<file path="src/rtl/rca_chunk_seq_pkg.sv">
// Shared definitions for the chunked ripple-carry adder sequencer.
// Holds the controller state encoding, the default chunk geometry and
// the signed-overflow helper used on the final chunk.
package rca_chunk_seq_pkg;

  localparam int DEF_BITS   = 8;
  localparam int DEF_CHUNKS = 4;

  typedef enum logic [1:0] {
    ST_IDLE = 2'd0,
    ST_RUN  = 2'd1,
    ST_DONE = 2'd2
  } state_t;

  // Two's-complement overflow: operands share a sign and the result sign differs.
  function automatic logic ovf_calc(input logic a_msb, input logic b_msb, input logic s_msb);
    logic res_s;
    res_s = (a_msb == b_msb) && (s_msb != a_msb);
    return res_s;
  endfunction

endpackage

</file>
<file path="src/rtl/rca_chunk_seq_rca.sv">
// Combinational BITS-wide ripple-carry adder, the one shared arithmetic
// slice reused for every chunk of the wide operation.
// Ports: a0, a1 - addends; ci - carry in; sum - BITS-bit sum; co - carry out.
module rca
  import rca_chunk_seq_pkg::*;
#(
  parameter int BITS = DEF_BITS
) (
  input  logic [BITS-1:0] a0,
  input  logic [BITS-1:0] a1,
  input  logic            ci,
  output logic [BITS-1:0] sum,
  output logic            co
);

  logic [BITS:0] c_s;

  assign c_s[0] = ci;

  for (genvar i = 0; i < BITS; i++) begin : g_fa
    assign sum[i]   = a0[i] ^ a1[i] ^ c_s[i];
    assign c_s[i+1] = (a0[i] & a1[i]) | (c_s[i] & (a0[i] ^ a1[i]));
  end

  assign co = c_s[BITS];

endmodule

</file>
<file path="src/rtl/rca_chunk_seq.sv">
// Multi-cycle wide adder: adds two BITS*CHUNKS-bit operands one BITS-bit chunk
// per cycle (LSB chunk first) through a single shared rca slice, carrying
// between chunks in a register.
// Ports:
//   clk, rst      - clock and synchronous active-high reset
//   start         - request, accepted only when not busy
//   a, b, ci      - operands and carry-in, captured on the accepting edge
//   busy          - high while chunks are being processed
//   done          - one-cycle pulse when sum/co/ovf are fresh
//   sum, co, ovf  - result, carry out of the top bit, signed overflow; held
//                   until the next done
module rca_chunk_seq
  import rca_chunk_seq_pkg::*;
#(
  parameter int BITS   = DEF_BITS,
  parameter int CHUNKS = DEF_CHUNKS,
  parameter int CW     = 2
) (
  input  logic                     clk,
  input  logic                     rst,
  input  logic                     start,
  input  logic [BITS*CHUNKS-1:0]   a,
  input  logic [BITS*CHUNKS-1:0]   b,
  input  logic                     ci,
  output logic                     busy,
  output logic                     done,
  output logic [BITS*CHUNKS-1:0]   sum,
  output logic                     co,
  output logic                     ovf
);

  localparam int W = BITS * CHUNKS;

  state_t          state_r;
  logic [W-1:0]    a_sh_r;
  logic [W-1:0]    b_sh_r;
  logic [W-1:0]    res_sh_r;
  logic            cy_r;
  logic [CW-1:0]   cnt_r;
  logic [W-1:0]    sum_r;
  logic            co_r;
  logic            ovf_r;

  logic [BITS-1:0] rca_sum_s;
  logic            rca_co_s;

  rca #(.BITS(BITS)) u_rca (
    .co  (rca_co_s),
    .sum (rca_sum_s),
    .a0  (a_sh_r[BITS-1:0]),
    .a1  (b_sh_r[BITS-1:0]),
    .ci  (cy_r)
  );

  // Controller FSM, operand/result shifters, chunk counter and result registers.
  always_ff @(posedge clk) begin
    if (rst) begin
      state_r  <= ST_IDLE;
      a_sh_r   <= {W{1'b0}};
      b_sh_r   <= {W{1'b0}};
      res_sh_r <= {W{1'b0}};
      cy_r     <= 1'b0;
      cnt_r    <= {CW{1'b0}};
      sum_r    <= {W{1'b0}};
      co_r     <= 1'b0;
      ovf_r    <= 1'b0;
    end else begin
      case (state_r)
        ST_IDLE: begin
          if (start) begin
            a_sh_r  <= a;
            b_sh_r  <= b;
            cy_r    <= ci;
            cnt_r   <= {CW{1'b0}};
            state_r <= ST_RUN;
          end else begin
            state_r <= ST_IDLE;
          end
        end
        ST_RUN: begin
          a_sh_r   <= a_sh_r >> BITS;
          b_sh_r   <= b_sh_r >> BITS;
          res_sh_r <= {rca_sum_s, res_sh_r[W-1:BITS]};
          cy_r     <= rca_co_s;
          cnt_r    <= cnt_r + CW'(1);
          if (cnt_r == CW'(CHUNKS - 1)) begin
            // Top chunk is on the slice now, so its MSBs are the operand sign bits.
            sum_r   <= {rca_sum_s, res_sh_r[W-1:BITS]};
            co_r    <= rca_co_s;
            ovf_r   <= ovf_calc(a_sh_r[BITS-1], b_sh_r[BITS-1], rca_sum_s[BITS-1]);
            state_r <= ST_DONE;
          end else begin
            state_r <= ST_RUN;
          end
        end
        ST_DONE: begin
          if (start) begin
            a_sh_r  <= a;
            b_sh_r  <= b;
            cy_r    <= ci;
            cnt_r   <= {CW{1'b0}};
            state_r <= ST_RUN;
          end else begin
            state_r <= ST_IDLE;
          end
        end
        default: begin
          state_r <= ST_IDLE;
        end
      endcase
    end
  end

  assign busy = (state_r == ST_RUN);
  assign done = (state_r == ST_DONE);
  assign sum  = sum_r;
  assign co   = co_r;
  assign ovf  = ovf_r;

endmodule
</file>
<file path="config.mk">
export PLATFORM = ihp-sg13g2
export DESIGN_NAME = rca_chunk_seq
export DESIGN_NICKNAME = d
export VERILOG_FILES = /design/src/rtl/rca_chunk_seq_pkg.sv /design/src/rtl/rca_chunk_seq_rca.sv /design/src/rtl/rca_chunk_seq.sv
export SDC_FILE = /design/constraint.sdc
export NUM_CORES = 1
export LEC_CHECK = 0
export BUFFER_PORTS_ARGS = -buffer_cell sg13g2_buf_2
export CAP_MARGIN = 20
export CORE_UTILIZATION = 57
export DETAILED_ROUTE_END_ITERATION = 7
export GPL_TIMING_DRIVEN = 0
export PLACE_DENSITY_LB_ADDON = 0.12
export RECOVER_POWER = 100
export SLEW_MARGIN = 20
export SYNTH_ARGS = -nofsm -noshare
export SYNTH_HDL_FRONTEND = slang
export SYNTH_SLANG_ARGS = --single-unit
</file>
<file path="constraint.sdc">
create_clock -name clk -period 1.7 [get_ports clk]
set_clock_uncertainty 0.15 [all_clocks]
set_input_delay 0.34 -clock clk [delete_from_list [all_inputs] [get_ports clk]]
set_output_delay 0.34 -clock clk [all_outputs]
set_load 0.05 [all_outputs]
</file>
==> impl_metrics.py, run 1 <==
metrics = {
    "setup_path": {
        "cp.required_ns": 1.21,
        "arrival_ns": 1.12,
        "startpoint_type": "flip-flop",
        "r2r_cells": 8,
        "r2r-end": "b_sh_r[31]$_SDFFE_PP0P_",
        "crit_buf_inv": 5,
        "critical_path.top_delay_family": "buffers and inverters",
        "cp_max_fo": 8,
        "slowest_stage": "dfrbpq_1",
        "crit_chain": "nand2b_1 -> buf_2 -> inv_4 -> buf_4 -> buf_2 -> buf_8",
        "rrSetupSlack_ns": 0.13,
        "crit_type": "reg2out",
        "slowest_delay_ns": 0.20,
        "end_kind": "primary output",
        "cp_common_cell": "buf_2",
        "setup.worst_path.start": "state_r[0]$_SDFF_PP0_",
        "r2r-start": "state_r[0]$_SDFF_PP0_",
    },
    "pwr": {
        "powerDensity_nw_per_um2": 599.9,
        "power_mw": 8.906,
        "power.leakage_nw": 358.8,
        "max-vdd-ir-drop_mv": 5.511,
    },
    "grt": {
        "grt_overflow": 0,
        "grt_pass1_wl_um": 38650,
        "grt_use_total_pct": 11.18,
        "antenna_found_initial": 0,
        "grt_max_degree": 17,
        "first_global_vias": 5650,
    },
    "route": {
        "dr_wl_metal3_um": 10720,
        "antenna_left": 0,
        "vias_per_cell": 5.548,
        "wl_per_cell_um": 25.00,
        "wirelength_um": 24670,
        "drt_first_iter_violations": 308,
        "wl_metal2_um": 13140,
        "vias": 5476,
        "dr.pass1.iters": 4,
        "wl_metal4_um": 804,
        "drc": 0,
    },
    "run_status": {
        "failed_checks": "fanout limit",
        "outcome": "complete, but fails checks",
    },
    "placed_design": {
        "dpl_worst_slack_ns": -0.2495,
        "place_area_sq_um": 13340,
        "portBuffers": 102,
        "gp_congestion": 0.5059,
        "hpwl_um": 19230,
    },
    "layout": {
        "design_area_sq_um": 14850,
        "final_util_pct": 78.10,
        "antenna_cells": 0,
        "nets": 1056,
        "syn_to_final_growth_pct": 32.74,
        "post_route_cells_drive_above_1_share_pct": 13.37,
    },
    "floorplanning": {
        "die_area_sq_um": 30650,
        "core-area_sq_um": 19010,
        "core.rowCount": 36,
        "start_util_pct": 58.84,
        "ios": 104,
        "die_w_um": 175.1,
        "dieHeight_um": 175.1,
        "taps": 0,
    },
    "synthesis": {
        "synth_area_leaders": "dfrbpq_1 56%, nor2_1 8.7%, mux2_1 7.3%, nand2_1 7.1%, a21oi_1 5.1%",
        "synth_seq_cells": 127,
        "synth.avg_cell_area_sq_um": 16.89,
        "ys_warn_count": 1,
        "syn_area_sq_um": 11180,
        "seq_area_frac_synth_pct": 55.63,
        "synthFlopType": "dfrbpq_1",
        "netlist.area_leader.share_pct": 55.63,
        "yosysTopAreaCell": "dfrbpq_1",
        "ys_types": 31,
        "syn_inst": 662,
    },
    "clock_network": {
        "htreeDepth": 5,
        "cts.path.max_buffers": 3,
        "postCtsSetupBuffers": 0,
        "clock_latency_ns": 0.37,
        "cts_made_buffers": 49,
        "cts_tree": "done",
        "clk_pin_slew_worst_paths_ns": 0.02,
        "clock_sinks": 127,
        "clockRootBuffer": "buf_8",
    },
    "hold_path": {
        "hold_path.class": "in2reg",
        "min-delay-start": "b[25]",
        "holdPathStages": 3,
        "whs_endpoint": "b_sh_r[25]$_SDFFE_PP0P_",
    },
    "timing": {
        "rsz0062_at_grt": "no",
        "setup_ws_ns": 0.08669,
        "setup_violations": 0,
        "fmax_mhz": 619.8,
        "slew-limit-headroom_pct": 89.03,
        "hold_slack_ns": 0.02388,
        "fanout_violations": 1,
        "timing.final.crit_share_pct": 94.90,
        "worst_slew_pin_slew_ns": 0.2751,
        "drv_slew": 0,
        "finalCriticalPeriod_ns": 1.613,
        "hold_viol": 0,
    },
    "flow_run": {
        "cap_violations": 0,
    },
}
[sequential cells by signal, indices dropped and copies added (netlist names)]
| signal | cells |
|---|---|
| b_sh_r | 32 |
| cnt_r | 2 |
| cy_r | 1 |
| state_r | 2 |
| a_sh_r | 32 |
| ovf | 1 |
| co | 1 |
| res_sh_r | 24 |
| sum | 32 |
[cell families after synthesis]
logic type,count (synthesis),synth area share (%)
buffers and inverters,58,4.381
multiplexers,46,7.479
other,1,0.06490
XOR/XNOR,15,1.947
AO/OA/AOI/OAI,98,8.414
AND/OR/NAND/NOR,317,22.08
flip-flops,127,55.63
[layout make-up]
cell class                      count  area, sq um
Buffer                             52        442.7
Clock buffer                       49         1504
Clock inverter                      1        5.443
Fill cell                         828         4162
Inverter                            6        38.10
Multi-Input combinational cell    476         4460
Sequential cell                   127         6222
Tie cell                          127        921.7
Timing Repair Buffer              149         1252
[layout by cell type (no fill, tap or decap)]
cell and instances:
nor2_1 134, dfrbpq_1 127, tiehi 127, buf_1 121, nand2_1 109, buf_2 71
a21oi_1 64, nor3_1 53, mux2_1 45, buf_8 37, a22oi_1 18, buf_16 16
o21ai_1 13, xnor2_1 10, inv_1 6, xor2_1 5, and2_1 4, nand3b_1 4
nor2b_1 3, dlygate4sd3_1 3, nand2b_1 2, buf_4 2, or2_2 2, or2_1 2
inv_4 1, a21oi_2 1, or3_1 1, and4_2 1, a221oi_1 1, nand3_1 1
or4_1 1, a21o_1 1, mux2_2 1
[per-stage QoR]
step	std cells	TNS [ns]
CTS	984	0
global placement	890	0
global route	987	0
finish	987	0
floorplan	788	0
detailed placement	934	-2.026
[synth_stat cells, types with 2 or more instances]
library cell / instances
a21oi_1: 63
nor2b_1: 3
mux2_1: 45
o21ai_1: 13
or2_1: 2
xnor2_1: 10
nand2b_1: 2
or2_2: 2
nand2_1: 109
and2_1: 4
buf_2: 8
nor3_1: 53
dfrbpq_1: 127
nor2_1: 134
a21oi_2: 2
nand3b_1: 4
buf_8: 3
xor2_1: 5
inv_1: 5
a22oi_1: 18
buf_4: 2
buf_1: 39
[what timing repair did]
item                                   in CTS  in global routing
hold buffers                                0                  3
endpoints found under the hold margin       0                  3
setup endpoints to repair                   1                 13
gates resized for setup                     3                  5
[layer usage]
metal	share of wire (%)	track usage, %	vias up
Metal3	43	17.17	151
Metal4	3.3	0.3981	3
Metal1	-	-	2841
Metal2	53	28.45	2481
Metal5	0.036	0	-
[where the power goes]
group	internal (mW)	switching, mW
Combinational	0.302	0.376
Sequential	4.25	0.0808
Clock	2.78	1.11
Total	7.34	1.57
[tightest hold or removal path, cell delays in order]
cell     delay, ns
buf_2         0.06
a22oi_1       0.07
nor2_1        0.04
[worst max path at each step]
| stage | cells after the start | end |
|---|---|---|
| after floorplan | 6 | a_sh_r[10]$_SDFFE_PP0P_ |
| after global placement | 7 | b_sh_r[31]$_SDFFE_PP0P_ |
| after detailed placement | 9 | b_sh_r[31]$_SDFFE_PP0P_ |
| after CTS | 8 | b_sh_r[31]$_SDFFE_PP0P_ |
| after global routing | 6 | busy |
| final | 6 | busy |
Note: power is estimated with default switching activity, not from simulation.
==> run 2: changes to the inputs <==
--- a/config.mk
+++ b/config.mk
@@ -9,7 +9,6 @@
 export CAP_MARGIN = 20
 export CORE_UTILIZATION = 57
 export DETAILED_ROUTE_END_ITERATION = 7
-export GPL_TIMING_DRIVEN = 0
 export PLACE_DENSITY_LB_ADDON = 0.12
 export RECOVER_POWER = 100
 export SLEW_MARGIN = 20
==> run 2 against run 1 <==
  * Routed wire length fell by 12%
  * Sequential power about the same
  * Highest routed layer is now Metal4
  * Design area is 1.7% lower
  * Sequential share of layout area increased by 0.72 points
  * The run still ends with fanout limit unresolved
  * Critical path depth is 3 lower
  * Setup slack better by 0.090 ns
  * Register-to-register slack improved by 0.05 ns
==> impl_metrics.py, run 2 (same netlist as run 1, synthesis figures left out) <==
metrics = {
    "floorplanning": {
        "core.rowCount": 36,
        "start_util_pct": 58.84,
        "ios": 104,
        "dieHeight_um": 175.1,
        "taps": 0,
        "core-area_sq_um": 19010,
        "die_area_sq_um": 30650,
        "die_w_um": 175.1,
    },
    "clock_network": {
        "cts_tree": "done",
        "clock_latency_ns": 0.36,
        "postCtsSetupBuffers": 0,
        "clock_sinks": 127,
        "cts_hold_buf": 0,
        "cts.repair.resized": 0,
        "clk_pin_slew_worst_paths_ns": 0.02,
        "htreeDepth": 5,
        "cts.path.max_buffers": 3,
        "clockRootBuffer": "buf_8",
        "cts_made_buffers": 49,
    },
    "timing": {
        "fanout_violations": 1,
        "slew-limit-headroom_pct": 88.88,
        "tns_ns": 0,
        "fmax_mhz": 656.4,
        "timing.final.crit_share_pct": 89.62,
        "rsz0062_at_grt": "no",
        "hold_viol": 0,
        "drv_slew": 0,
        "setup_violations": 0,
        "finalCriticalPeriod_ns": 1.524,
        "worst_slew_pin_slew_ns": 0.2789,
    },
    "grt": {
        "antenna_found_initial": 0,
        "grt_use_total_pct": 9.820,
        "grt_pass1_wl_um": 34940,
        "first_global_vias": 5364,
        "grt_max_degree": 17,
        "grt_overflow": 0,
    },
    "setup_path": {
        "r2r-start": "state_r[0]$_SDFF_PP0_",
        "crit_chain": "nand2b_1 -> inv_2 -> buf_2",
        "arrival_ns": 1.03,
        "crit_type": "reg2out",
        "end_kind": "primary output",
        "slowest_stage": "dfrbpq_1",
        "cp.required_ns": 1.21,
        "r2r_cells": 7,
        "r2r-end": "sum[13]$_SDFFE_PP0P_",
        "cp_max_fo": 5,
        "rrSetupSlack_ns": 0.18,
        "startpoint_type": "flip-flop",
        "slowest_delay_ns": 0.19,
    },
    "placed_design": {
        "portBuffers": 103,
        "gp_congestion": 0.5209,
        "hpwl_um": 16600,
        "place_area_sq_um": 13200,
    },
    "layout": {
        "mostFrequentLayoutCells": "134 x nor2_1, 127 x dfrbpq_1, 127 x tiehi",
        "register_area_sq_um": 6222,
        "multi_input_area_sq_um": 4454,
        "final_common_cell": "nor2_1",
        "post_route_cells_drive_above_1_share_pct": 13.17,
        "final.fill_count": 807,
        "antenna_cells": 0,
        "syn_to_final_growth_pct": 30.50,
        "nets": 1033,
        "design_area_sq_um": 14600,
    },
    "pwr": {
        "power.leakage_nw": 376.7,
        "max-vdd-ir-drop_mv": 11.40,
        "powerDensity_nw_per_um2": 605.6,
    },
    "hold_path": {
        "holdPathStages": 3,
        "min-delay-start": "b[24]",
        "hold_path.class": "in2reg",
        "whs_endpoint": "b_sh_r[24]$_SDFFE_PP0P_",
    },
    "run_status": {
        "outcome": "complete, but fails checks",
        "failed_checks": "fanout limit",
    },
    "route": {
        "vias_per_cell": 5.322,
        "antenna_left": 0,
        "vias": 5130,
        "drc": 0,
        "wl_per_cell_um": 22.64,
        "wirelength_um": 21830,
        "dr.pass1.iters": 4,
        "drt_first_iter_violations": 252,
    },
    "flow_run": {
        "cap_violations": 0,
    },
}
-- run 2: power breakdown --
part	internal, mW	switching (mW)	total, mW
combinational	0.276	0.340	0.616
sequential	4.25	0.0837	4.33
clock	2.78	1.10	3.89
-- run 2: final cells by class --
cell class	instances	area share, %
clock inverters	1	0.03729
clock buffers	49	10.31
tie cells	127	6.315
repair buffers	178	9.958
inverters	6	0.2362
flip-flops and latches	127	42.63
multi-input cells	476	30.52
-- run 2: per-layer routing --
layer,track usage [%],routed length [um],up-vias
Metal5,0,0,-
Metal4,0.05897,589,0
Metal3,14.38,8919,109
Metal2,26.21,12320,2240
Metal1,-,-,2781
-- run 2: metrics by stage --
step | setup slack (ns) | cells | hold WS (ns) | power (mW) | util (%)
after floorplan | 0.3883 | 788 | 0.1233 | 4.778 | -
after global placement | 0.2200 | 914 | 0.1357 | 4.943 | 69.43
after detailed placement | 0.1648 | 914 | 0.1384 | 4.971 | 69.43
after CTS | 0.1540 | 964 | 0.006302 | 8.868 | 77.37
after global routing | 0.05132 | 964 | 0.003970 | 9.094 | 76.79
final | 0.1764 | 964 | 0.02545 | 8.839 | 76.79
-- run 2: how the worst max path moves through the flow --
stage / startpoint / to / slack [ns] / cells past startpoint
6_report: state_r[0]$_SDFF_PP0_ / busy / 0.18 / 3
5_1_grt: state_r[0]$_SDFF_PP0_ / sum[4]$_SDFFE_PP0P_ / 0.05 / 7
4_1_cts: state_r[0]$_SDFF_PP0_ / busy / 0.15 / 3
3_5_place_dp: start / a_sh_r[18]$_SDFFE_PP0P_ / 0.16 / 8
3_3_place_gp: start / a_sh_r[14]$_SDFFE_PP0P_ / 0.22 / 8
2_1_floorplan: start / a_sh_r[10]$_SDFFE_PP0P_ / 0.39 / 6
-- run 2: worst max-delay path: cells and delay by family (launching register included) --
| kind | cells | cell delay, ns |
|---|---|---|
| buffers and inverters | 2 | 0.29 |
| flip-flops | 1 | 0.19 |
| AND/OR/NAND/NOR | 1 | 0.19 |
==> run 3: changes to the inputs <==
--- a/config.mk
+++ b/config.mk
@@ -10,7 +10,6 @@
 export CORE_UTILIZATION = 57
 export DETAILED_ROUTE_END_ITERATION = 7
 export PLACE_DENSITY_LB_ADDON = 0.12
-export RECOVER_POWER = 100
 export SLEW_MARGIN = 20
 export SYNTH_ARGS = -nofsm -noshare
 export SYNTH_HDL_FRONTEND = slang
==> run 3 against run 2 <==
  * The flow still finishes with violations (fanout limit)
  * Via count hardly changed
  * Worst hold slack hardly changed
  * First-iteration DRC count is 4.4% higher
  * Register-to-register slack better by 0.04 ns
  * Combinational power is 1% higher
  * Critical endpoint unchanged
==> impl_metrics.py, run 3 (same netlist as run 1, synthesis figures left out) <==
metrics = {
    "setup_path": {
        "crit_type": "reg2out",
        "arrival_ns": 1.04,
        "worst-path-stages": 3,
        "critical_path.top_delay_family": "buffers and inverters",
        "end_kind": "primary output",
        "cp.required_ns": 1.21,
        "crit_buf_inv": 2,
        "slowest_delay_ns": 0.20,
        "cp_max_fo": 5,
        "crit_chain": "nand2b_1 -> inv_2 -> buf_2",
        "r2r_cells": 7,
        "startpoint_type": "flip-flop",
        "slowest_stage": "nand2b_1",
    },
    "grt": {
        "grt_use_total_pct": 9.820,
        "antenna_found_initial": 0,
        "grt_pass1_wl_um": 34940,
        "grt_overflow": 0,
        "grt_max_degree": 17,
        "first_global_vias": 5364,
    },
    "timing": {
        "finalCriticalPeriod_ns": 1.531,
        "rsz0062_at_grt": "no",
        "timing.final.crit_share_pct": 90.04,
        "hold_viol": 0,
        "setup_violations": 0,
        "drv_slew": 0,
        "fanout_violations": 1,
        "fmax_mhz": 653.3,
        "slew-limit-headroom_pct": 89.34,
        "worst_slew_pin_slew_ns": 0.2673,
        "tns_ns": 0,
    },
    "flow_run": {
        "cap_violations": 0,
    },
    "clock_network": {
        "cts.path.max_buffers": 3,
        "clock_latency_ns": 0.36,
        "cts.repair.resized": 0,
        "cts_made_buffers": 49,
        "postCtsSetupBuffers": 0,
        "htreeDepth": 5,
        "clockRootBuffer": "buf_8",
        "cts_hold_buf": 0,
        "clk_pin_slew_worst_paths_ns": 0.02,
        "clock_sinks": 127,
        "cts_tree": "done",
    },
    "route": {
        "dr.pass1.iters": 4,
        "dr_wl_metal3_um": 8908,
        "wirelength_um": 21900,
        "vias": 5129,
        "antenna_left": 0,
        "drt_first_iter_violations": 263,
        "wl_metal4_um": 531,
        "drc": 0,
        "wl_per_cell_um": 22.72,
        "vias_per_cell": 5.321,
        "wl_metal2_um": 12460,
    },
    "pwr": {
        "power.leakage_nw": 378.3,
        "powerDensity_nw_per_um2": 601.7,
        "max-vdd-ir-drop_mv": 11.47,
    },
    "floorplanning": {
        "die_area_sq_um": 30650,
        "ios": 104,
        "core-area_sq_um": 19010,
        "taps": 0,
        "die_w_um": 175.1,
        "start_util_pct": 58.84,
        "core.rowCount": 36,
        "dieHeight_um": 175.1,
    },
    "run_status": {
        "failed_checks": "fanout limit",
        "outcome": "complete, but fails checks",
    },
    "layout": {
        "final_common_cell": "nor2_1",
        "antenna_cells": 0,
        "nets": 1033,
        "post_route_cells_drive_above_1_share_pct": 17.95,
        "mostFrequentLayoutCells": "134 x nor2_1, 127 x dfrbpq_1, 127 x tiehi",
        "syn_to_final_growth_pct": 31.49,
        "final.fill_count": 777,
        "design_area_sq_um": 14710,
    },
    "hold_path": {
        "holdPathStages": 3,
        "hold_path.class": "in2reg",
    },
    "placed_design": {
        "portBuffers": 103,
        "gp_congestion": 0.5209,
        "place_area_sq_um": 13200,
        "hpwl_um": 16600,
    },
}
run 3: cell types whose count changed in the layout (fill, tap and decap cells not counted):
cell / change
a21oi_1: -2
a21oi_2: +2
buf_1: -44
buf_2: +42
buf_4: +1
buf_8: +1
run 3: cell type report:
class / count / area, sq um / share of cell area, %
clock buffer: 49 / 1504 / 10.23
timing repair buffer: 178 / 1553 / 10.56
sequential: 127 / 6222 / 42.31
clock inverter: 1 / 5.443 / 0.03701
inverter: 6 / 34.47 / 0.2344
multi-input combinational: 476 / 4465 / 30.36
tie: 127 / 921.7 / 6.268
run 3: path summary, 6_finish.rpt:
path	startpoint	slack, ns	end
max reg2reg	state_r[1]$_SDFF_PP0_	0.22	sum[13]$_SDFFE_PP0P_
max	state_r[0]$_SDFF_PP0_	0.17	busy
min reg2reg	sum[19]$_SDFFE_PP0P_	0.14	sum[19]$_SDFFE_PP0P_
min	b[24]	0.03	b_sh_r[24]$_SDFFE_PP0P_
run 3: routing by layer:
layer	GRT usage [%]	vias to the layer above	part of all wire, %
Metal5	0	-	0
Metal1	-	2780	-
Metal3	14.38	112	41
Metal2	26.21	2237	57
Metal4	0.05897	0	2.4
run 3: report_power, final:
part           switching (mW)  total [mW]  internal [mW]
Sequential             0.0850        4.34           4.25
Clock                    1.11        3.89           2.78
Combinational           0.342       0.623          0.281
Total                    1.53        8.85           7.32
run 3: metrics by stage:
step	hold WS [ns]	setup slack, ns	total power, mW	util (%)	cells
2_1_floorplan	0.1233	0.3883	4.778	-	788
3_3_place_gp	0.1357	0.2200	4.943	69.43	914
3_5_place_dp	0.1384	0.1648	4.971	69.43	914
4_1_cts	0.006302	0.1540	8.868	77.37	964
5_1_grt	0.003970	0.08713	9.101	77.37	964
6_report	0.02505	0.1693	8.848	77.37	964
run 3: worst register-to-register path: stages (launching register included):
cell and delay, ns:
dfrbpq_1 0.17, nand2b_1 0.16, buf_1 0.20, or2_1 0.12, buf_1 0.15, buf_1 0.20
nand2_1 0.10, a21oi_1 0.10
